This run uses the ASAP7 PDK with modified .lib files. The gates' delay, capacitance and power values were changed, so the results differ from those of the original ASAP7. The other PDK files (.lef, .gds, wire RC) are unchanged.

File: src/rtl/pipe_barrel_shift.sv
// pipe_barrel_shift: pipelined barrel shifter / rotator, one log2 stage per cycle.
// Latency SHAMT_W enabled cycles; one result per cycle; the whole pipe stalls when out_valid && !out_ready.
// Ports: clk, rst (sync, active-high); in_valid/in_ready/in_data/in_shamt/in_mode/in_tag request side;
//        out_valid/out_ready/out_data/out_tag result side; out_zero only with BARREL_ZFLAG_EN defined.
// Modes: 000 ROL, 001 ROR, 010 SLL, 011 SRL, 100 SRA, 101-111 pass-through.
module pipe_barrel_shift #(
  parameter int WIDTH = 32,
  parameter int TAG_W = 4
) (
  input  logic                       clk,
  input  logic                       rst,
  input  logic                       in_valid,
  output logic                       in_ready,
  input  logic [WIDTH-1:0]           in_data,
  input  logic [$clog2(WIDTH)-1:0]   in_shamt,
  input  logic [2:0]                 in_mode,
  input  logic [TAG_W-1:0]           in_tag,
  output logic                       out_valid,
  input  logic                       out_ready,
  output logic [WIDTH-1:0]           out_data,
  output logic [TAG_W-1:0]           out_tag
`ifdef BARREL_ZFLAG_EN
  ,
  output logic                       out_zero
`endif
);

  localparam int SHAMT_W = $clog2(WIDTH);

  // One shift stage: move by 2^k when the stage's shamt bit is set.
  // For SRA the MSB of the partially shifted word is still the original sign bit,
  // so each stage can replicate its own MSB.
  function automatic logic [WIDTH-1:0] stage_op(input logic [WIDTH-1:0] d,
                                                input logic [2:0]       m,
                                                input logic             b,
                                                input int               k);
    int n;
    logic [WIDTH-1:0] r;
    n = 1 << k;
    r = d;
    if (b) begin
      case (m)
        3'b000:  r = (d << n) | (d >> (WIDTH - n));
        3'b001:  r = (d >> n) | (d << (WIDTH - n));
        3'b010:  r = d << n;
        3'b011:  r = d >> n;
        3'b100:  r = WIDTH'($signed(d) >>> n);
        default: r = d;
      endcase
    end
    return r;
  endfunction

  logic                 en;
  logic                 accept;

  logic [SHAMT_W-1:0]   vld_q, vld_d;
  logic [WIDTH-1:0]     dat_q  [SHAMT_W];
  logic [WIDTH-1:0]     dat_d  [SHAMT_W];
  logic [SHAMT_W-1:0]   sh_q   [SHAMT_W];
  logic [SHAMT_W-1:0]   sh_d   [SHAMT_W];
  logic [2:0]           mode_q [SHAMT_W];
  logic [2:0]           mode_d [SHAMT_W];
  logic [TAG_W-1:0]     tag_q  [SHAMT_W];
  logic [TAG_W-1:0]     tag_d  [SHAMT_W];

  assign out_valid = vld_q[SHAMT_W-1];
  assign en        = out_ready || !out_valid;
  assign in_ready  = en && !rst;
  assign accept    = in_valid && in_ready;
  assign out_data  = dat_q[SHAMT_W-1];
  assign out_tag   = tag_q[SHAMT_W-1];

  always_comb begin
    logic [WIDTH-1:0]   s_dat;
    logic [SHAMT_W-1:0] s_sh;
    logic [2:0]         s_mode;
    logic [TAG_W-1:0]   s_tag;
    logic               s_vld;

    s_dat  = '0;
    s_sh   = '0;
    s_mode = '0;
    s_tag  = '0;
    s_vld  = 1'b0;
    vld_d  = vld_q;
    for (int k = 0; k < SHAMT_W; k++) begin
      dat_d[k]  = dat_q[k];
      sh_d[k]   = sh_q[k];
      mode_d[k] = mode_q[k];
      tag_d[k]  = tag_q[k];
    end

    if (en) begin
      for (int k = 0; k < SHAMT_W; k++) begin
        if (k == 0) begin
          // Bubbles enter as all-zero so an idle pipe drains to zero outputs.
          s_vld  = accept;
          s_dat  = accept ? in_data  : '0;
          s_sh   = accept ? in_shamt : '0;
          s_mode = accept ? in_mode  : '0;
          s_tag  = accept ? in_tag   : '0;
        end else begin
          s_vld  = vld_q[k-1];
          s_dat  = dat_q[k-1];
          s_sh   = sh_q[k-1];
          s_mode = mode_q[k-1];
          s_tag  = tag_q[k-1];
        end
        vld_d[k]  = s_vld;
        dat_d[k]  = stage_op(s_dat, s_mode, s_sh[k], k);
        sh_d[k]   = s_sh;
        mode_d[k] = s_mode;
        tag_d[k]  = s_tag;
      end
    end
  end

  always_ff @(posedge clk) begin
    if (rst) begin
      vld_q <= '0;
      for (int k = 0; k < SHAMT_W; k++) begin
        dat_q[k]  <= '0;
        sh_q[k]   <= '0;
        mode_q[k] <= '0;
        tag_q[k]  <= '0;
      end
    end else begin
      vld_q <= vld_d;
      for (int k = 0; k < SHAMT_W; k++) begin
        dat_q[k]  <= dat_d[k];
        sh_q[k]   <= sh_d[k];
        mode_q[k] <= mode_d[k];
        tag_q[k]  <= tag_d[k];
      end
    end
  end

`ifdef BARREL_ZFLAG_EN
  // Zero flag is taken from the final stage result and registered alongside it,
  // so it stays aligned with out_data through stalls. Reset data is zero, hence flag 1.
  logic zero_q, zero_d;

  always_comb begin
    zero_d = zero_q;
    if (en) begin
      zero_d = (dat_d[SHAMT_W-1] == '0);
    end
  end

  always_ff @(posedge clk) begin
    if (rst) begin
      zero_q <= 1'b1;
    end else begin
      zero_q <= zero_d;
    end
  end

  assign out_zero = zero_q;
`endif

endmodule

File: config.mk
export PLATFORM = asap7
export DESIGN_NAME = pipe_barrel_shift
export DESIGN_NICKNAME = d
export VERILOG_FILES = /design/src/rtl/pipe_barrel_shift.sv
export SDC_FILE = /design/constraint.sdc
export NUM_CORES = 1
export LEC_CHECK = 0
export ABC_AREA = 1
export BUFFER_PORTS_ARGS = -buffer_cell BUFx2_ASAP7_75t_R
export CORE_MARGIN = 0.75
export CORE_UTILIZATION = 55
export CORNER = TC
export CTS_BUF_LIST = BUFx8_ASAP7_75t_R BUFx16f_ASAP7_75t_R
export CTS_CLUSTER_SIZE = 14
export DETAILED_ROUTE_END_ITERATION = 12
export PLACE_DENSITY = 0.75
export SYNTH_ARGS = -nofsm -noshare
export SYNTH_HDL_FRONTEND = slang
export SYNTH_SLANG_ARGS = --single-unit
export TC_NLDM_LIB_FILES = /design/modified/asap7sc7p5t_AO_RVT_TT_nldm_211120.lib /design/modified/asap7sc7p5t_INVBUF_RVT_TT_nldm_220122.lib /design/modified/asap7sc7p5t_OA_RVT_TT_nldm_211120.lib /design/modified/asap7sc7p5t_SIMPLE_RVT_TT_nldm_211120.lib /design/modified/asap7sc7p5t_SEQ_RVT_TT_nldm_220123.lib
File: constraint.sdc
# times in ps, capacitances in fF
create_clock -name clk -period 360 [get_ports clk]
set_input_delay 72 -clock clk [delete_from_list [all_inputs] [get_ports clk]]
set_output_delay 72 -clock clk [all_outputs]
set_load 2 [all_outputs]
File: asap7_excerpts/config.mk
# Excerpt of asap7/config.mk
# A value set with ?= is a default, which the design's own settings replace.
export DONT_USE_CELLS          = *x1p*_ASAP7* *xp*_ASAP7*
export DONT_USE_CELLS          += SDF* ICG*
export PLACE_DENSITY ?= 0.60
export MIN_ROUTING_LAYER       ?= M2
export MIN_CLK_ROUTING_LAYER   ?= M4
export MAX_ROUTING_LAYER       ?= M7
File: asap7_excerpts/tech.lef
# Excerpt of asap7/lef/asap7_tech_1x_201209.lef
LAYER M2
  TYPE ROUTING ;
  DIRECTION HORIZONTAL ;
  WIDTH 0.018 ;
  PITCH 0.045 0.036 ;
END M2
LAYER M3
  TYPE ROUTING ;
  DIRECTION VERTICAL ;
  PITCH 0.036 ;
  WIDTH 0.018 ;
END M3
LAYER M4
  TYPE ROUTING ;
  DIRECTION HORIZONTAL ;
  PITCH 0.048 ;
  WIDTH 0.024 ;
END M4
LAYER M5
  TYPE ROUTING ;
  DIRECTION VERTICAL ;
  PITCH 0.048 ;
  WIDTH 0.024 ;
END M5
LAYER M6
  TYPE ROUTING ;
  DIRECTION HORIZONTAL ;
  PITCH 0.064 ;
  WIDTH 0.032 ;
END M6
LAYER M7
  TYPE ROUTING ;
  DIRECTION VERTICAL ;
  PITCH 0.064 ;
  WIDTH 0.032 ;
  TYPE ROUTING ;
  DIRECTION VERTICAL ;
END M7
# Excerpt of asap7/lef/asap7sc7p5t_28_R_1x_220121a.lef
SITE asap7sc7p5t
  CLASS CORE ;
  SIZE 0.054 BY 0.270 ;
END asap7sc7p5t
File: asap7_excerpts/setRC.tcl
# Excerpt of asap7/setRC.tcl
# Resistance in kohm and capacitance in fF, per um of wire. Final timing uses extracted values instead.
set_layer_rc -layer M2 -resistance 4.62311E-02 -capacitance 1.84542E-01
set_layer_rc -layer M3 -resistance 3.63251E-02 -capacitance 1.53955E-01
set_layer_rc -layer M4 -resistance 2.03083E-02 -capacitance 1.89434E-01
set_layer_rc -layer M5 -resistance 1.93005E-02 -capacitance 1.71593E-01
set_layer_rc -layer M6 -resistance 1.18619E-02 -capacitance 1.76146E-01
set_layer_rc -layer M7 -resistance 1.25311E-02 -capacitance 1.47030E-01
set_wire_rc -signal -resistance 3.23151E-02 -capacitance 1.73323E-01
set_wire_rc -clock -resistance 5.13971E-02 -capacitance 1.44549E-01
File: asap7_excerpts/modified/cells.lib
/* modified .lib (not the original values) */
/* Excerpt of the modified library that the flow read. Cells: for some kinds of gate, the type with
   the most total area after synthesis of the first run. Some cells of the worst setup path after
   layout of the first run are included. Delay tables are given for some arcs of that path, cut to
   the rows and columns near its slews and loads. Further tables are examples, with their first few
   index points only. All files have the units and conditions of the first. Everything else is left
   out. */
/* /design/modified/asap7sc7p5t_AO_RVT_TT_nldm_211120.lib (modified) */
library (asap7sc7p5t_AO_RVT_TT_nldm_211120) {
  delay_model : table_lookup;
  capacitive_load_unit (1,ff);
  leakage_power_unit : "1pW";
  time_unit : "1ps";
  voltage_unit : "1V";
  nom_voltage : 0.7;
  lu_table_template (delay_template_7x7_x1) {
    variable_1 : input_net_transition;
    variable_2 : total_output_net_capacitance;
  }
  cell (AO21x1_ASAP7_75t_R) {
    area : 0.08748;
    leakage_power () {
      value : 120.12;
    }
    pin (Y) {
      direction : output;
      function : "(A1 * A2) + (B)";
      timing () {
        related_pin : "A1";
        timing_sense : positive_unate;
        timing_type : combinational;
        cell_rise (delay_template_7x7_x1) {
          index_1 ("20, 40");
          index_2 ("0.72, 1.44");
          values ( \
            "36.2013, 42.1831", \
            "42.0059, 48.0901" \
          );
        }
      }
    }
    pin (A1) {
      direction : input;
      capacitance : 0.417019;
      rise_capacitance : 0.417019;
      fall_capacitance : 0.410609;
    }
    pin (A2) {
      direction : input;
      capacitance : 0.427515;
      rise_capacitance : 0.427515;
      fall_capacitance : 0.427207;
    }
    pin (B) {
      direction : input;
      capacitance : 0.428053;
      rise_capacitance : 0.423382;
      fall_capacitance : 0.428053;
    }
  }
}
/* /design/modified/asap7sc7p5t_INVBUF_RVT_TT_nldm_220122.lib (modified) */
library (asap7sc7p5t_INVBUF_RVT_TT_nldm_211120) {
  lu_table_template (delay_template_7x7_x1) {
    variable_1 : input_net_transition;
    variable_2 : total_output_net_capacitance;
  }
  cell (BUFx2_ASAP7_75t_R) {
    area : 0.0729;
    leakage_power () {
      value : 118.691;
    }
    pin (Y) {
      direction : output;
      function : "A";
      timing () {
        related_pin : "A";
        timing_sense : positive_unate;
        timing_type : combinational;
        cell_rise (delay_template_7x7_x1) {
          index_1 ("5, 10");
          index_2 ("1.44, 2.88");
          values ( \
            "17.3105, 20.6996", \
            "19.1276, 22.4455" \
          );
        }
      }
    }
    pin (A) {
      direction : input;
      capacitance : 0.395366;
      rise_capacitance : 0.395366;
      fall_capacitance : 0.39533;
    }
  }
  cell (INVx1_ASAP7_75t_R) {
    area : 0.04374;
    leakage_power () {
      value : 48.0893;
    }
    pin (Y) {
      direction : output;
      function : "!A";
      timing () {
        related_pin : "A";
        timing_sense : negative_unate;
        timing_type : combinational;
        cell_fall (delay_template_7x7_x1) {
          index_1 ("10, 20, 40");
          index_2 ("11.52, 23.04, 46.08");
          values ( \
            "49.6028, 92.8711, 179.356", \
            "53.8228, 96.9001, 183.402", \
            "62.2398, 105.246, 191.61" \
          );
        }
      }
    }
    pin (A) {
      direction : input;
      capacitance : 0.464946;
      rise_capacitance : 0.464946;
      fall_capacitance : 0.464735;
    }
  }
}
/* /design/modified/asap7sc7p5t_OA_RVT_TT_nldm_211120.lib (modified) */
library (asap7sc7p5t_OA_RVT_TT_nldm_211120) {
  lu_table_template (delay_template_7x7_x1) {
    variable_1 : input_net_transition;
    variable_2 : total_output_net_capacitance;
  }
  power_lut_template (power_template_7x7_x1) {
    variable_1 : input_transition_time;
    variable_2 : total_output_net_capacitance;
  }
  cell (OAI21x1_ASAP7_75t_R) {
    area : 0.11664;
    leakage_power () {
      value : 130.279;
    }
    pin (Y) {
      direction : output;
      function : "(!A1 * !A2) + (!B)";
      timing () {
        related_pin : "A2";
        timing_sense : negative_unate;
        timing_type : combinational;
        cell_rise (delay_template_7x7_x1) {
          index_1 ("20, 40");
          index_2 ("0.72, 1.44, 2.88");
          values ( \
            "16.7068, 20.3063, 26.9702", \
            "20.9697, 25.266, 32.9318" \
          );
        }
      }
      internal_power () {
        related_pin : "B";
        when : "(!A1 * A2)";
        rise_power (power_template_7x7_x1) {
          index_1 ("5, 10");
          index_2 ("0.72, 1.44");
          values ( \
            "0.353617, 0.357415", \
            "0.343316, 0.350195" \
          );
        }
      }
    }
    pin (A1) {
      direction : input;
      capacitance : 0.8343;
      rise_capacitance : 0.8343;
      fall_capacitance : 0.822788;
    }
    pin (A2) {
      direction : input;
      capacitance : 0.714373;
      rise_capacitance : 0.714373;
      fall_capacitance : 0.714317;
    }
    pin (B) {
      direction : input;
      capacitance : 0.938018;
      rise_capacitance : 0.936413;
      fall_capacitance : 0.938018;
    }
  }
}
/* /design/modified/asap7sc7p5t_SIMPLE_RVT_TT_nldm_211120.lib (modified) */
library (asap7sc7p5t_SIMPLE_RVT_TT_nldm_211120) {
  lu_table_template (delay_template_7x7_x1) {
    variable_1 : input_net_transition;
    variable_2 : total_output_net_capacitance;
  }
  power_lut_template (power_template_7x7_x1) {
    variable_1 : input_transition_time;
    variable_2 : total_output_net_capacitance;
  }
  cell (AND2x2_ASAP7_75t_R) {
    area : 0.08748;
    leakage_power () {
      value : 193.224;
    }
    pin (Y) {
      direction : output;
      function : "(A * B)";
      timing () {
        related_pin : "A";
        timing_sense : positive_unate;
        timing_type : combinational;
        cell_rise (delay_template_7x7_x1) {
          index_1 ("5, 10, 20");
          index_2 ("1.44, 2.88");
          values ( \
            "31.3946, 37.1837", \
            "33.3515, 39.1232", \
            "37.0813, 42.843" \
          );
        }
      }
    }
    pin (A) {
      direction : input;
      capacitance : 0.45916;
      rise_capacitance : 0.45916;
      fall_capacitance : 0.446598;
    }
    pin (B) {
      direction : input;
      capacitance : 0.500006;
      rise_capacitance : 0.499724;
      fall_capacitance : 0.500006;
    }
  }
  cell (NAND2x1_ASAP7_75t_R) {
    area : 0.08748;
    leakage_power () {
      value : 117.694;
    }
    pin (Y) {
      direction : output;
      function : "(!A) + (!B)";
      timing () {
        related_pin : "A";
        timing_sense : negative_unate;
        timing_type : combinational;
        cell_rise (delay_template_7x7_x1) {
          index_1 ("40, 80");
          index_2 ("0.72, 1.44");
          values ( \
            "33.7038, 40.0061", \
            "46.1221, 55.059" \
          );
        }
      }
    }
    pin (A) {
      direction : input;
      capacitance : 0.980281;
      rise_capacitance : 0.980281;
      fall_capacitance : 0.944431;
    }
    pin (B) {
      direction : input;
      capacitance : 0.980428;
      rise_capacitance : 0.978955;
      fall_capacitance : 0.980428;
    }
  }
  cell (NOR2x1_ASAP7_75t_R) {
    area : 0.08748;
    leakage_power () {
      value : 69.7534;
    }
    pin (Y) {
      direction : output;
      function : "(!A * !B)";
      timing () {
        related_pin : "A";
        timing_sense : negative_unate;
        timing_type : combinational;
        cell_rise (delay_template_7x7_x1) {
          index_1 ("5, 10, 20");
          index_2 ("0.72, 1.44");
          values ( \
            "10.1608, 13.2324", \
            "11.8069, 14.9027", \
            "14.4205, 17.8654" \
          );
        }
      }
      internal_power () {
        related_pin : "B";
        rise_power (power_template_7x7_x1) {
          index_1 ("5, 10");
          index_2 ("0.72, 1.44, 2.88");
          values ( \
            "0.164218, 0.167437, 0.169749", \
            "0.159012, 0.163964, 0.165338" \
          );
        }
      }
    }
    pin (A) {
      direction : input;
      capacitance : 0.961306;
      rise_capacitance : 0.925193;
      fall_capacitance : 0.961306;
    }
    pin (B) {
      direction : input;
      capacitance : 0.976493;
      rise_capacitance : 0.976493;
      fall_capacitance : 0.974122;
    }
  }
  cell (OR3x1_ASAP7_75t_R) {
    area : 0.08748;
    leakage_power () {
      value : 83.9685;
    }
    pin (Y) {
      direction : output;
      function : "(A) + (B) + (C)";
      timing () {
        related_pin : "A";
        timing_sense : positive_unate;
        timing_type : combinational;
        cell_rise (delay_template_7x7_x1) {
          index_1 ("5, 10, 20");
          index_2 ("0.72, 1.44, 2.88");
          values ( \
            "23.8154, 29.2933, 39.7035", \
            "26.8149, 32.2825, 42.709", \
            "31.9612, 37.442, 47.88" \
          );
        }
      }
    }
    pin (A) {
      direction : input;
      capacitance : 0.449547;
      rise_capacitance : 0.449547;
      fall_capacitance : 0.447953;
    }
    pin (B) {
      direction : input;
      capacitance : 0.420327;
      rise_capacitance : 0.411725;
      fall_capacitance : 0.420327;
    }
    pin (C) {
      direction : input;
      capacitance : 0.420544;
      rise_capacitance : 0.411139;
      fall_capacitance : 0.420544;
    }
  }
}
/* /design/modified/asap7sc7p5t_SEQ_RVT_TT_nldm_220123.lib (modified) */
library (asap7sc7p5t_SEQ_RVT_TT_nldm_220123) {
  lu_table_template (delay_template_7x7) {
    variable_1 : input_net_transition;
    variable_2 : total_output_net_capacitance;
  }
  power_lut_template (passive_power_template_7x1) {
    variable_1 : input_transition_time;
  }
  cell (DFFHQNx1_ASAP7_75t_R) {
    area : 0.2916;
    leakage_power () {
      value : 218.25;
    }
    pin (QN) {
      direction : output;
      function : "IQN";
      timing () {
        related_pin : "CLK";
        timing_sense : non_unate;
        timing_type : rising_edge;
        cell_fall (delay_template_7x7) {
          index_1 ("10, 20");
          index_2 ("2.88, 5.76");
          values ( \
            "70.3924, 84.8074", \
            "74.187, 88.6056" \
          );
        }
      }
    }
    pin (CLK) {
      direction : input;
      capacitance : 0.379789;
      rise_capacitance : 0.379574;
      fall_capacitance : 0.379789;
      internal_power () {
        when : "(!D * !QN)";
        fall_power (passive_power_template_7x1) {
          index_1 ("5, 10, 20");
          values ( \
            "0.510715, 0.50766, 0.50241" \
          );
        }
      }
    }
    pin (D) {
      direction : input;
      capacitance : 0.447058;
      rise_capacitance : 0.447058;
      fall_capacitance : 0.444565;
    }
    ff (IQN,IQNN) {
      clocked_on : "CLK";
      next_state : "!D";
    }
  }
}
The following results are with the modified .lib, not the original.
After elaboration in Yosys (flattened, before gate mapping)
Memories as Yosys holds them, arrays and structs flattened.
Index checks and enable logic that the tools add are counted.
{ "totals": {"reg_bits": 5, "latchBits": 0, "ramBits": 220, "mem_bits_ro": 0, "wordCells": 108, "n_memories": 4} }
{ "classes": {"addsub": 0, "n_mul": 0, "div": 0, "magnitude_cmp": 0, "n_eq_ne": 21, "n_shift": 0, "mux": 41, "bitwise": 29, "n_reduce_logical": 12} }
{ "mem_list": {"columns": ["name", "words", "width", "read_ports", "rd_clocked_by_memory_dff", "wr", "line", "source"], "rows": [
  ["dat_q", 5, 32, 5, 0, 5, "58", "logic [WIDTH-1:0] dat_q [SHAMT_W];"],
  ["sh_q", 5, 5, 4, 0, 5, "60", "logic [SHAMT_W-1:0] sh_q [SHAMT_W];"],
  ["tag_q", 5, 4, 5, 0, 5, "64", "logic [TAG_W-1:0] tag_q [SHAMT_W];"],
  ["mode_q", 5, 3, 4, 0, 5, "62", "logic [2:0] mode_q [SHAMT_W];"]
]} }
{ "ops": {"columns": ["op", "n"], "rows": [
  ["$pmux 32 s5", 4],
  ["$mux 32", 11],
  ["$mux 160", 1],
  ["$pmux 32 s4", 1],
  ["$or 16x32->32", 1],
  ["$or 24x32->32", 1],
  ["$or 28x32->32", 1],
  ["$or 30x32->32", 1],
  ["$or 31x32->32", 1],
  ["$or 32x1->32", 1],
  ["$or 32x2->32", 1],
  ["$or 32x4->32", 1],
  ["$or 32x8->32", 1],
  ["$eq 3x2->1 const B", 10],
  ["$mux 5", 6],
  ["$mux 25", 1],
  ["$mux 4", 6],
  ["$mux 20", 1],
  ["$or 1x1->1", 20],
  ["$mux 3", 6],
  ["$eq 3x1->1 const B", 5],
  ["$eq 3x3->1 const B", 5],
  ["$logic_not 3->1", 5],
  ["$mux 15", 1],
  ["7 further kinds", 11]
]} }

Longest topological paths before layout
Gate-level depths: netlist of the first run.
{ "depth": {"ltp_word": 10, "ltp_mapped": 14, "mapped_depth_nobuf": 12} }

Worst setup path after synthesis of the first run
OpenSTA, ideal clock, no wires.
{ "synth_path": {"path_kind": "input to register", "startpoint": "input port in_valid", "endpoint": "memory dat_q[0][10]", "setup_ps": 19.1, "t_arrival_ps": 287.5, "t_required_ps": 340.9, "path_slack_ps": 53.4, "path_stages": 12, "n_path_buf": 3, "cell_sequence": "BUFx2 > INVx2 > NOR3x1 > INVx2 > OAI21x1 > BUFx3 > NOR2x1 > INVx2 > BUFx4f > OAI21x1 > NOR2x1 > INVx2"} }
{ "synth_rtl": {"columns": ["element", "line", "source"], "rows": [
  ["from (decl)", "12", "input logic in_valid,"],
  ["to (decl)", "58", null]
]} }

The excerpt's cells in the synthesized netlist of the first run
{ "synth_cells_by_type": {"columns": ["lib_cell", "n", "total_area_um2"], "rows": [
  ["DFFHQNx1", 207, 60.361],
  ["OAI21x1", 160, 18.662],
  ["NOR2x1", 162, 14.172],
  ["AO21x1", 159, 13.909],
  ["INVx1", 283, 12.378],
  ["BUFx2", 148, 10.789],
  ["NAND2x1", 95, 8.311],
  ["AND2x2", 63, 5.511],
  ["OR3x1", 37, 3.237],
  ["types not in the excerpt (22)", 302, 38.929],
  ["total", 1616, 186.260]
]} }

Slew, load and delay along the final worst setup path of the first run
Extracted parasitics: loads include the wires, and delays are computed at the effective capacitance, not at the whole load.
{ "layout_launch": {"path_kind": "register to register", "launch_clock_arrival_ps": 80.4} }
{ "layout_arcs": {"columns": ["lib_cell", "pins", "edges", "input_wire_delay_ps", "in_slew_ps", "output_load_fF", "arc_delay_ps", "t_out_ps"], "rows": [
  ["DFFHQNx1", "CLK -> QN", "rise -> fall", 0.0, 13.0, 3.38, 73.9, 154.3],
  ["NAND2x1", "A -> Y", "fall -> rise", 0.2, 45.1, 0.95, 37.4, 191.9],
  ["AO21x1", "A1 -> Y", "rise -> rise", 0.1, 36.8, 1.13, 44.5, 236.4],
  ["INVx1", "A -> Y", "rise -> fall", 0.1, 27.9, 14.04, 63.1, 299.6],
  ["OA211x2", "B -> Y", "fall -> fall", 7.5, 124.7, 0.98, 85.1, 392.1],
  ["OAI21x1", "A2 -> Y", "fall -> rise", 0.2, 20.1, 0.59, 16.1, 408.4]
]} }
{ "layout_path_end": {"t_arrival_ps": 408.4, "t_required_ps": 421.8, "path_slack_ps": 13.4} }

The following results are with the modified .lib, not the original.
==> summary.md, run 1 <==
| Metric | Value |
|---|---|
| DP Wirelength | `2490 microns` |
| R2R cell count | `5` |
| Syn Nets | `1664` |
| Worst Hold Class | `in2reg` |
| Vias in the first global route | `11500` |
| WP buf/inv | `1` |
| Worst reg2reg startpoint | `mode_q[0][0]$_SDFFCE_PN0P_` |
| Internal Power | `0.975 mW` |
| Combinational share of power | `13.7%` |
| FMAX | `2890 MHz` |
| M3 routed WL | `1730 microns` |
| Nets | `1676` |
| Cell Rows | `67` |
| Clock buffer depth | `3` |
| DIE AREA | `396 sq um` |
| Worst-Skew Late Latency | `81 ps` |
| Grt ovf | `0` |
| Status | `completed` |
| Core area | `332 sq um` |
| Crit path kind | `reg2reg` |
| Post-Syn Area | `186 sq um` |
| Clock power share | `35.4%` |
| Commonest non-fill, non-tap cells in the layout | `INVx1 (293), DFFHQNx1 (207), NOR2x1 (162)` |
| Max-slew violations | `0` |
| WHS Endpoint | `sh_q[0][3]$_SDFFCE_PN0P_` |
| Ys Warns | `3` |
| Share of layout cells above drive strength 1 | `23.0%` |
| Largest net degree at the start of global routing | `49` |
| TritonCTS buffer count | `29` |
| TritonCTS clock tree | `done` |
| Fin. Hold Viols | `0` |
| Clk root buf | `BUFx8` |
| Wire length on M2 | `1350 microns` |
| Fin crit share | `96.3%` |
| Number of iterations in the first detailed-routing pass | `4` |
| Overall Power | `1.29 mW` |
| Syn avg cell area | `0.115 sq um` |
| I/O Pins | `86` |
| Cell count after synthesis | `1616` |
| Via Count | `12500` |
| Multi-input logic area | `97.9 sq um` |
| Crit path cell chain | `NAND2x1 -> AO21x1 -> INVx1 -> OA211x2 -> OAI21x1` |
| Die width | `19.9 microns` |
| Peak supply drop | `2.70 mV` |
| Sw frac | `24.5%` |
| Critical path launch point type | `flop` |
| Slew @ Worst Pin | `159 ps` |
| Initial Util | `56.1%` |
| Wirelength per Cell | `1.92 microns` |
| Drt total wl | `3410 microns` |
| Cell taking the most area after synthesis | `DFFHQNx1` |
| Post-Route Skew | `6.28 ps` |
| Reg area | `60.4 sq um` |
| Worst rel slew slack | `50.4%` |
| Leakage Power | `181 nW` |
| Critical path required time | `422 ps` |
| Worst R2R Setup Slack | `13 ps` |
| Crit-path slowest cell | `OA211x2` |
| Psw | `0.317 mW` |
| Worst EP arrival | `408 ps` |
| Yosys cell types | `31` |
| Commonest non-fill, non-tap cell in the layout | `INVx1` |
| All-Layer GR Usage | `10.5%` |
| Hold Path Stages | `2` |
| H-tree depth | `1` |
| Die Ht | `19.9 microns` |
| Synth top area cells | `DFFHQNx1 (32%), OAI21x1 (10%), NOR2x1 (7.6%)` |
| Sequential share of power | `51.0%` |
| Seq cells post-synth | `207` |
| Routability cong. | `0.575` |
| # placed instances | `1723` |
| Sequential area share after synthesis | `32.4%` |
| Clock Sinks | `207` |
| Drt initial violations | `271` |
| # setup viols final | `0` |
| Yosys top cell area share | `32.4%` |
| I/O Buffers | `85` |
| Cell Count, Final, Fillers Out | `1775` |
| Top FF cell, synth | `DFFHQNx1` |
| Fillers | `1778` |
| DRC viols | `0` |
| First-pass GRT wire length | `5540 microns` |
| Max-Cap Viols | `0` |
| Worst r2r dst | `dat_q[0][49]$_SDFFE_PP0P_` |
| Asr flop ratio synth | `0%` |
| Diode count | `0` |
| Power per cell area | `6570 nW/um^2` |
| CP max FO | `30` |
| Area Growth Syn to Fin | `5.59%` |
| Critical path's top delay family | `compound AO/OA/AOI/OAI gates` |
| Minimum clock period | `347 ps` |
| Via/cell ratio | `7.03` |
| Hold Crit Start | `in_shamt[3]` |
| Post-DRT Antenna Nets | `0` |
| Crit end category | `flop` |
| CP max stage delay | `85 ps` |
| M4 wire len | `228 microns` |
| Clock slew at reported path FFs | `13 ps` |
==> logic make-up after synthesis <==
family / synth area share [%]
AOI/OAI and AO/OA: 31.6
DFF: 32.4
and+or+nand+nor: 20.9
buffers and inverters: 15.0
==> final cells by class <==
class / instances / share of cell area, %
repair buffers: 152 / 6.98
multi-input cells: 916 / 49.8
inverters: 322 / 7.49
well taps: 134 / 1.99
clock inverters: 13 / 0.326
flip-flops and latches: 207 / 30.7
clock buffers: 31 / 2.76
==> worst reg2reg max path: cells and delay by family (launching register included) <==
family          cells  stage delay (ps)
compound gates      3              153
flops               1               74
buf+inv             1               63
simple gates        1               38
==> cells in the mapped netlist, drive strengths merged (9+ instances only) <==
master,number
AOI221,27
INV,322
DFFHQN,207
AO32,9
AND3,32
AO21,159
BUF,171
OA211,45
AOI22,19
OAI22,41
NOR2,165
AO22,11
NAND2,96
OAI21,160
OR3,37
OA221,15
AND2,86
==> registers in the layout (all words and copies together) (netlist names) <==
| name | cells |
|---|---|
| dat_q | 160 |
| tag_q | 20 |
| mode_q | 12 |
| sh_q | 10 |
| vld_q | 5 |
==> per-layer routing <==
layer  part of all wire [%]  GRT usage (%)
M7                        0              0
M6                        0              0
M5                      2.9           2.39
M4                      6.7           1.56
M3                       51           22.3
M2                       40           24.5
==> how the worst max path moves through the flow <==
stage | from | cells past startpoint | to | slack, ps
after global placement | out_ready | 13 | dat_q[0][10]$_SDFFE_PP0P_ | 13
final | mode_q[0][0]$_SDFFCE_PN0P_ | 5 | dat_q[0][49]$_SDFFE_PP0P_ | 13
after CTS | vld_q[4]$_SDFFE_PP0P_ | 6 | in_ready | 0.9
after floorplan | in_valid | 12 | dat_q[0][10]$_SDFFE_PP0P_ | 53
after detailed placement | out_ready | 13 | dat_q[0][10]$_SDFFE_PP0P_ | 9
after global routing | vld_q[4]$_SDFFE_PP0P_ | 14 | dat_q[0][10]$_SDFFE_PP0P_ | -0.7
==> stage by stage <==
stage                     setup TNS, ps  worst slack [ps]  instance area (sq um)  util, %  hold slack, ps
after global placement                0              13.0                    190     57.1            58.5
final                                 0              13.4                    197     59.2            30.7
after floorplan                       0              53.4                    186        -            55.8
after CTS                             0             0.943                    196     59.0            27.4
after detailed placement              0              9.36                    190     57.1            58.6
after global routing              -1.12            -0.746                    197     59.2            25.2
==> timing repair <==
| action | CTS | global route |
|---|---|---|
| resized for setup | 4 | 4 |
| cloned | 1 | 0 |
| setup endpoints to repair | 1 | 1 |
| setup buffers | 2 | 5 |
| hold buffers | 0 | 0 |
| pin swaps | 1 | 1 |
==> power groups by stage <==
stage	registers, mW	logic, mW	clock network, mW
after floorplan	0.670	0.151	0
after global placement	0.674	0.172	0
after detailed placement	0.675	0.173	0
after CTS	0.658	0.175	0.462
after global routing	0.659	0.186	0.486
final	0.658	0.176	0.457
(Power assumes the default switching activity.)
==> run 2: changes to the inputs <==
- CORE_ASPECT_RATIO: unset -> 2
The following results are with the modified .lib, not the original.
==> run 2 against run 1 <==
Compared with the run above: sequential share of layout area fell by 0.11 points; clock power grew 6.6%; total power grew 2.5%; non-clock buffer count decreased by 6; clock-buffer cell count fell by 13; core utilization down 0.46 points; worst hold slack lost 2.6 ps; first-iteration DRC count increased by 10%; clock skew rose by 1.8 ps; critical path type is now reg2out.
==> summary.md, run 2 (synthesis gave the netlist of run 1 again) <==
| Metric | Value |
|---|---|
| Gr busiest metal | `M3` |
| Cell Count, Final, Fillers Out | `1803 (+1.6%)` |
| M4 Usage GRT | `1.56% (about the same)` |
| Setup_tns | `0 ps (unchanged)` |
| Util after Layout | `58.8% (-0.46 points)` |
| Largest net degree at the start of global routing | `53 (+8.2%)` |
| Fin. Hold Viols | `0 (unchanged)` |
| Internal Power | `0.991 mW (+1.7%)` |
| Clock power share | `36.8% (+1.4 points)` |
| Die Ht | `27.5 microns (+38%)` |
| Slew @ Worst Pin | `121 ps (-37.5 ps)` |
| Via Count | `12800 (+2.8%)` |
| Clock slew at reported path FFs | `14 ps (about the same)` |
| Max-Cap Viols | `0 (unchanged)` |
| Max reg flops | `160 (unchanged)` |
| Via/cell ratio | `7.11 (+1.2%)` |
| Critical path launch point type | `flop` |
| Nets | `1659 (-1.0%)` |
| Initial Util | `55.4% (-0.63 points)` |
| Sequential share of power | `49.9% (-1.1 points)` |
| Die width | `14.5 microns (-27%)` |
| Clock Sinks | `207 (unchanged)` |
| Worst EP arrival | `280 ps (-129 ps)` |
| All-Layer GR Usage | `11.4% (+0.88 points)` |
| Diode count | `0 (unchanged)` |
| Worst Hold Class | `in2reg` |
| Regs by FF count | `dat_q: 160 flops, tag_q: 20 flops, mode_q: 12 flops` |
| Top reg by flops | `dat_q` |
| Cell Rows | `96 (+43%)` |
| Area post-placement | `191 sq um (+0.95%)` |
| Worst-Skew Late Latency | `83 ps (+2 ps)` |
| M2 Use GR | `23.9% (-0.62 points)` |
| DP Wirelength | `2720 microns (+9.2%)` |
| Power per cell area | `6710 nW/um^2 (+2.1%)` |
| Peak supply drop | `3.19 mV (+18%)` |
| Drt total wl | `3740 microns (+9.7%)` |
| Overall Power | `1.32 mW (+2.5%)` |
| Number of iterations in the first detailed-routing pass | `4 (unchanged)` |
| Final Instance Area | `197 sq um (+0.36%)` |
| Vias in the first global route | `12300 (+7.0%)` |
| Status | `completed` |
| Fillers | `1794 (+0.90%)` |
| Max-slew violations | `0 (unchanged)` |
| Combinational share of power | `13.3% (-0.4 points)` |
| Wire length on M2 | `1260 microns (-6.7%)` |
| H-tree depth | `1 (unchanged)` |
| Crit. Startpoint | `vld_q[4]$_SDFFE_PP0P_` |
| TritonCTS clock tree | `done` |
| Worst reg2reg startpoint | `vld_q[4]$_SDFFE_PP0P_` |
| M3 routed WL | `2110 microns (+22%)` |
| Clock buffer depth | `3 (unchanged)` |
| Grt ovf | `0 (unchanged)` |
| # setup viols final | `0 (unchanged)` |
| Drt initial violations | `299 (+10%)` |
| Grt M3 use | `26.8% (+4.5 points)` |
| Commonest non-fill, non-tap cell in the layout | `INVx1` |
| Share of layout cells above drive strength 1 | `22.4% (-0.63 points)` |
| Post-Route Skew | `8.04 ps (+1.76 ps)` |
| Minimum clock period | `352 ps (+5.23 ps)` |
| DIE AREA | `399 sq um (+0.84%)` |
| CP max FO | `9 (-70%)` |
| Routability cong. | `0.567 (-1.4%)` |
| M4 wire len | `268 microns (+18%)` |
| Clk root buf | `BUFx8` |
| Wirelength per Cell | `2.07 microns (+8.0%)` |
| Area Growth Syn to Fin | `5.97%` |
| Fin crit share | `97.7% (+1.5 points)` |
| Worst rel slew slack | `62.1% (+12 points)` |
| Commonest non-fill, non-tap cells in the layout | `INVx1 (280), DFFHQNx1 (207), NOR2x1 (162)` |
| Crit path kind | `reg2out` |
| Post-DRT Antenna Nets | `0 (unchanged)` |
| Cts hold-fix bufs | `0 (unchanged)` |
| Hold Crit Start | `in_shamt[2]` |
| Core area | `336 sq um (+1.1%)` |
| FMAX | `2840 MHz (-1.5%)` |
| I/O Buffers | `85 (unchanged)` |
| Leakage Power | `181 nW (about the same)` |
| I/O Pins | `86 (unchanged)` |
| # placed instances | `1781 (+3.4%)` |
| Sw frac | `25.1% (+0.59 points)` |
| Critical path required time | `288 ps (-134 ps)` |
| Psw | `0.332 mW (+5.0%)` |
| First-pass GRT wire length | `6020 microns (+8.7%)` |
| DRC viols | `0 (unchanged)` |
| TritonCTS buffer count | `18 (-38%)` |
| Crit end category | `primary output` |
-- run 2: cell types whose count changed in the layout (fill, tap and decap cells not counted), sizes merged --
cell / change
BUF: -19
INV: -12
CKINVDC: +1
-- run 2: cell type report --
class	instances	area (sq um)	area share, %
Timing Repair Buffer	146	13.0	6.60
Tap cell	192	5.60	2.84
Clock inverter	2	0.452	0.229
Sequential cell	207	60.4	30.6
Clock buffer	18	5.34	2.70
Multi-Input combinational cell	916	97.9	49.6
Inverter	322	14.7	7.46
-- run 2: metrics by stage --
stage | setup WS (ps) | hold WS (ps)
final | 8.21 | 28.1
after CTS | 1.15 | 28.4
after global placement | 2.61 | 57.6
after detailed placement | -1.80 | 57.6
after floorplan | 53.4 | 55.8
after global routing | -0.464 | 26.2
-- run 2: critical path: stages (launching register included) --
cell and delay (ps):
DFFHQNx1 69, OAI21x1 38, BUFx6f 27, BUFx4f 23, INVx2 13, BUFx2 23
-- run 2: timing repair --
action	4_1_cts	5_1_grt
setup endpoints to repair	1	3
setup buffers	0	2
gates resized for setup	0	2
pin swaps	1	1
-- run 2: worst paths after layout --
check / slack (ps) / endpoint / cells after the start
worst max register to register: 11 / dat_q[0][22]$_SDFFE_PP0P_ / 13
worst max-delay path: 8 / in_ready / 5
worst min register to register: 58 / sh_q[0][13]$_SDFFCE_PN0P_ / 1
worst min-delay path: 28 / sh_q[0][2]$_SDFFCE_PN0P_ / 2
-- run 2: power by group through the flow --
stage / sequential [mW] / clock (mW) / combinational (mW)
after CTS: 0.661 / 0.489 / 0.176
after detailed placement: 0.676 / 0 / 0.175
after global routing: 0.661 / 0.509 / 0.186
final: 0.661 / 0.487 / 0.176
after floorplan: 0.670 / 0 / 0.151
after global placement: 0.676 / 0 / 0.173
-- run 2: routing by layer --
layer	share of wire, %	vias to the layer above
M7	0	-
M6	0	0
M5	2.5	0
M4	7.2	90
M3	57	655
M2	34	6945
M1	-	5136
==> run 3: changes to the inputs <==
- BUFFER_PORTS_ARGS: -buffer_cell BUFx2_ASAP7_75t_R -> -buffer_cell BUFx4_ASAP7_75t_R
- clock period: 360 -> 420 ps (I/O delays scaled with it)
The following results are with the modified .lib, not the original.
==> run 3 against run 2 <==
Compared with the run above: critical path depth decreased by 1; clock-buffer cell count unchanged; cell area shrank 0.33%; via count is 1.5% lower; sequential power shrank 14%; non-clock buffer count fell by 26; worst hold slack improved by 22 ps; combinational power fell by 15%; clock skew shrank 1.6 ps; flip-flop and latch count stayed put; total power decreased by 14%; critical path type unchanged; largest cell class unchanged.
==> summary.md, run 3 (synthesis gave the netlist of run 1 again) <==
| Metric | Value |
|---|---|
| DRC viols | `0 (unchanged)` |
| TritonCTS clock tree | `done` |
| I/O Pins | `86 (unchanged)` |
| Share of layout cells above drive strength 1 | `21.1% (-1.3 points)` |
| Worst Hold Class | `in2reg` |
| Critical path launch point type | `flop` |
| Die width | `14.5 microns (unchanged)` |
| Clock slew at reported path FFs | `11 ps (-3 ps)` |
| Cell Rows | `96 (unchanged)` |
| Top reg by flops | `dat_q` |
| Cts hold-fix bufs | `0 (unchanged)` |
| DP Wirelength | `2630 microns (-3.5%)` |
| TritonCTS buffer count | `18 (unchanged)` |
| Dpl ws | `36.6 ps (+38.4 ps)` |
| Fin crit share | `88.0%` |
| Via/cell ratio | `7.11 (about the same)` |
| Psw | `0.283 mW (-15%)` |
| Combinational share of power | `13.3% (about the same)` |
| Fillers | `1775 (-1.1%)` |
| Regs by FF count | `dat_q: 160 flops, tag_q: 20 flops, mode_q: 12 flops` |
| Max-Cap Viols | `0 (unchanged)` |
| Leakage Power | `181 nW (about the same)` |
| # setup viols final | `0 (unchanged)` |
| Via Count | `12600 (-1.5%)` |
| Drt initial violations | `314 (+5.0%)` |
| Minimum clock period | `369 ps` |
| Area post-placement | `191 sq um (-0.20%)` |
| Clock Sinks | `207 (unchanged)` |
| Unrepaired setup endpoints after global routing | `false` |
| Status | `completed` |
| Power per cell area | `5770 nW/um^2 (-14%)` |
| Final Instance Area | `197 sq um (-0.33%)` |
| Clock power share | `36.8% (about the same)` |
| Clk root buf | `BUFx8` |
| Number of iterations in the first detailed-routing pass | `4 (unchanged)` |
| Slew @ Worst Pin | `162 ps (+41.1 ps)` |
| Area Growth Syn to Fin | `5.62%` |
| H-tree depth | `1 (unchanged)` |
| Sequential share of power | `49.9% (about the same)` |
| FMAX | `2710 MHz` |
| Worst EP arrival | `285 ps (+6 ps)` |
| Sw frac | `25.0% (-0.13 points)` |
| Peak supply drop | `2.00 mV (-37%)` |
| Wirelength per Cell | `2.06 microns (-0.55%)` |
| Setup Buffers After CTS | `0 (unchanged)` |
| Critical path required time | `336 ps (+48 ps)` |
| Die Ht | `27.5 microns (unchanged)` |
| Routability cong. | `0.564 (-0.63%)` |
| Post-DRT Antenna Nets | `0 (unchanged)` |
| First-pass GRT wire length | `5950 microns (-1.2%)` |
| Clock buffer depth | `3 (unchanged)` |
| Max-slew violations | `0 (unchanged)` |
| Core area | `336 sq um (unchanged)` |
| CTS resizes | `0 (unchanged)` |
| All-Layer GR Usage | `11.2% (-0.18 points)` |
| Initial Util | `55.4% (unchanged)` |
| Worst rel slew slack | `49.3% (-13 points)` |
| Internal Power | `0.851 mW (-14%)` |
| Crit path kind | `reg2out` |
| Worst R2R Setup Slack | `64 ps (+53 ps)` |
| DIE AREA | `399 sq um (unchanged)` |
| Nets | `1633 (-1.6%)` |
| Commonest non-fill, non-tap cells in the layout | `INVx1 (281), DFFHQNx1 (207), NOR2x1 (162)` |
| Hold Slack | `50.5 ps (+22.4 ps)` |
| Diode count | `0 (unchanged)` |
| Post-Route Skew | `6.43 ps (-1.61 ps)` |
| Setup WS post-layout | `50.6 ps (+42.3 ps)` |
| Max reg flops | `160 (unchanged)` |
| Worst-Skew Late Latency | `81 ps (-2 ps)` |
| Largest net degree at the start of global routing | `95 (+79%)` |
| Grt ovf | `0 (unchanged)` |
| Crit end category | `primary output` |
| Vias in the first global route | `12300 (-0.44%)` |
| Commonest non-fill, non-tap cell in the layout | `INVx1` |
| Setup_tns | `0 ps (unchanged)` |
| I/O Buffers | `85 (unchanged)` |
| CP max FO | `10 (+1)` |
| Drt total wl | `3660 microns (-2.0%)` |
| Fin. Hold Viols | `0 (unchanged)` |
==> run 3: changes by cell type in the layout (fill, tap and decap cells not counted), sizes merged <==
cell | before | now
BUF | 164 | 138
==> run 3: final timing paths <==
kind | startpoint | to | cells after the start
setup / recovery | vld_q[4]$_SDFFE_PP0P_ | in_ready | 4
hold / removal | in_shamt[3] | sh_q[0][3]$_SDFFCE_PN0P_ | 2
setup reg to reg | sh_q[0][19]$_SDFFCE_PN0P_ | dat_q[0][128]$_SDFFE_PP0P_ | 8
hold reg to reg | sh_q[0][13]$_SDFFCE_PN0P_ | sh_q[0][13]$_SDFFCE_PN0P_ | 1
==> run 3: layout make-up <==
cell class	count	area, sq um	share of cell area, %
clock buffer	18	5.34	2.71
clock inverter	2	0.452	0.230
inverter	322	14.7	7.48
multi-input combinational	916	97.9	49.8
sequential	207	60.4	30.7
tap	192	5.60	2.85
timing repair buffer	120	12.4	6.29
==> run 3: power groups by stage <==
stage	clock [mW]	combinational (mW)	sequential (mW)
final	0.417	0.150	0.566
after CTS	0.420	0.150	0.567
after global placement	0	0.148	0.579
after global routing	0.438	0.159	0.567
after floorplan	0	0.129	0.574
after detailed placement	0	0.150	0.579
==> run 3: through the flow <==
stage	instances	util, %	power (mW)
final	1777	58.6	1.13
after detailed placement	1757	56.8	0.729
after floorplan	1616	-	0.703
after global placement	1757	56.8	0.728
after CTS	1777	58.6	1.14
after global routing	1777	58.6	1.16
==> run 3: metal layers <==
metal	track usage, %	vias to the layer above	wire [microns]
M1	-	5084	-
M2	24.1	6871	1300
M3	25.8	599	2030
M4	1.48	80	240
M5	2.25	0	90
M6	0	0	0
M7	0	-	0
==> run 3: worst max-delay path, stage by stage (launching register included) <==
cell	delay [ps]
DFFHQNx1	69
OAI21x1	35
BUFx3	35
INVx2	26
BUFx4	37
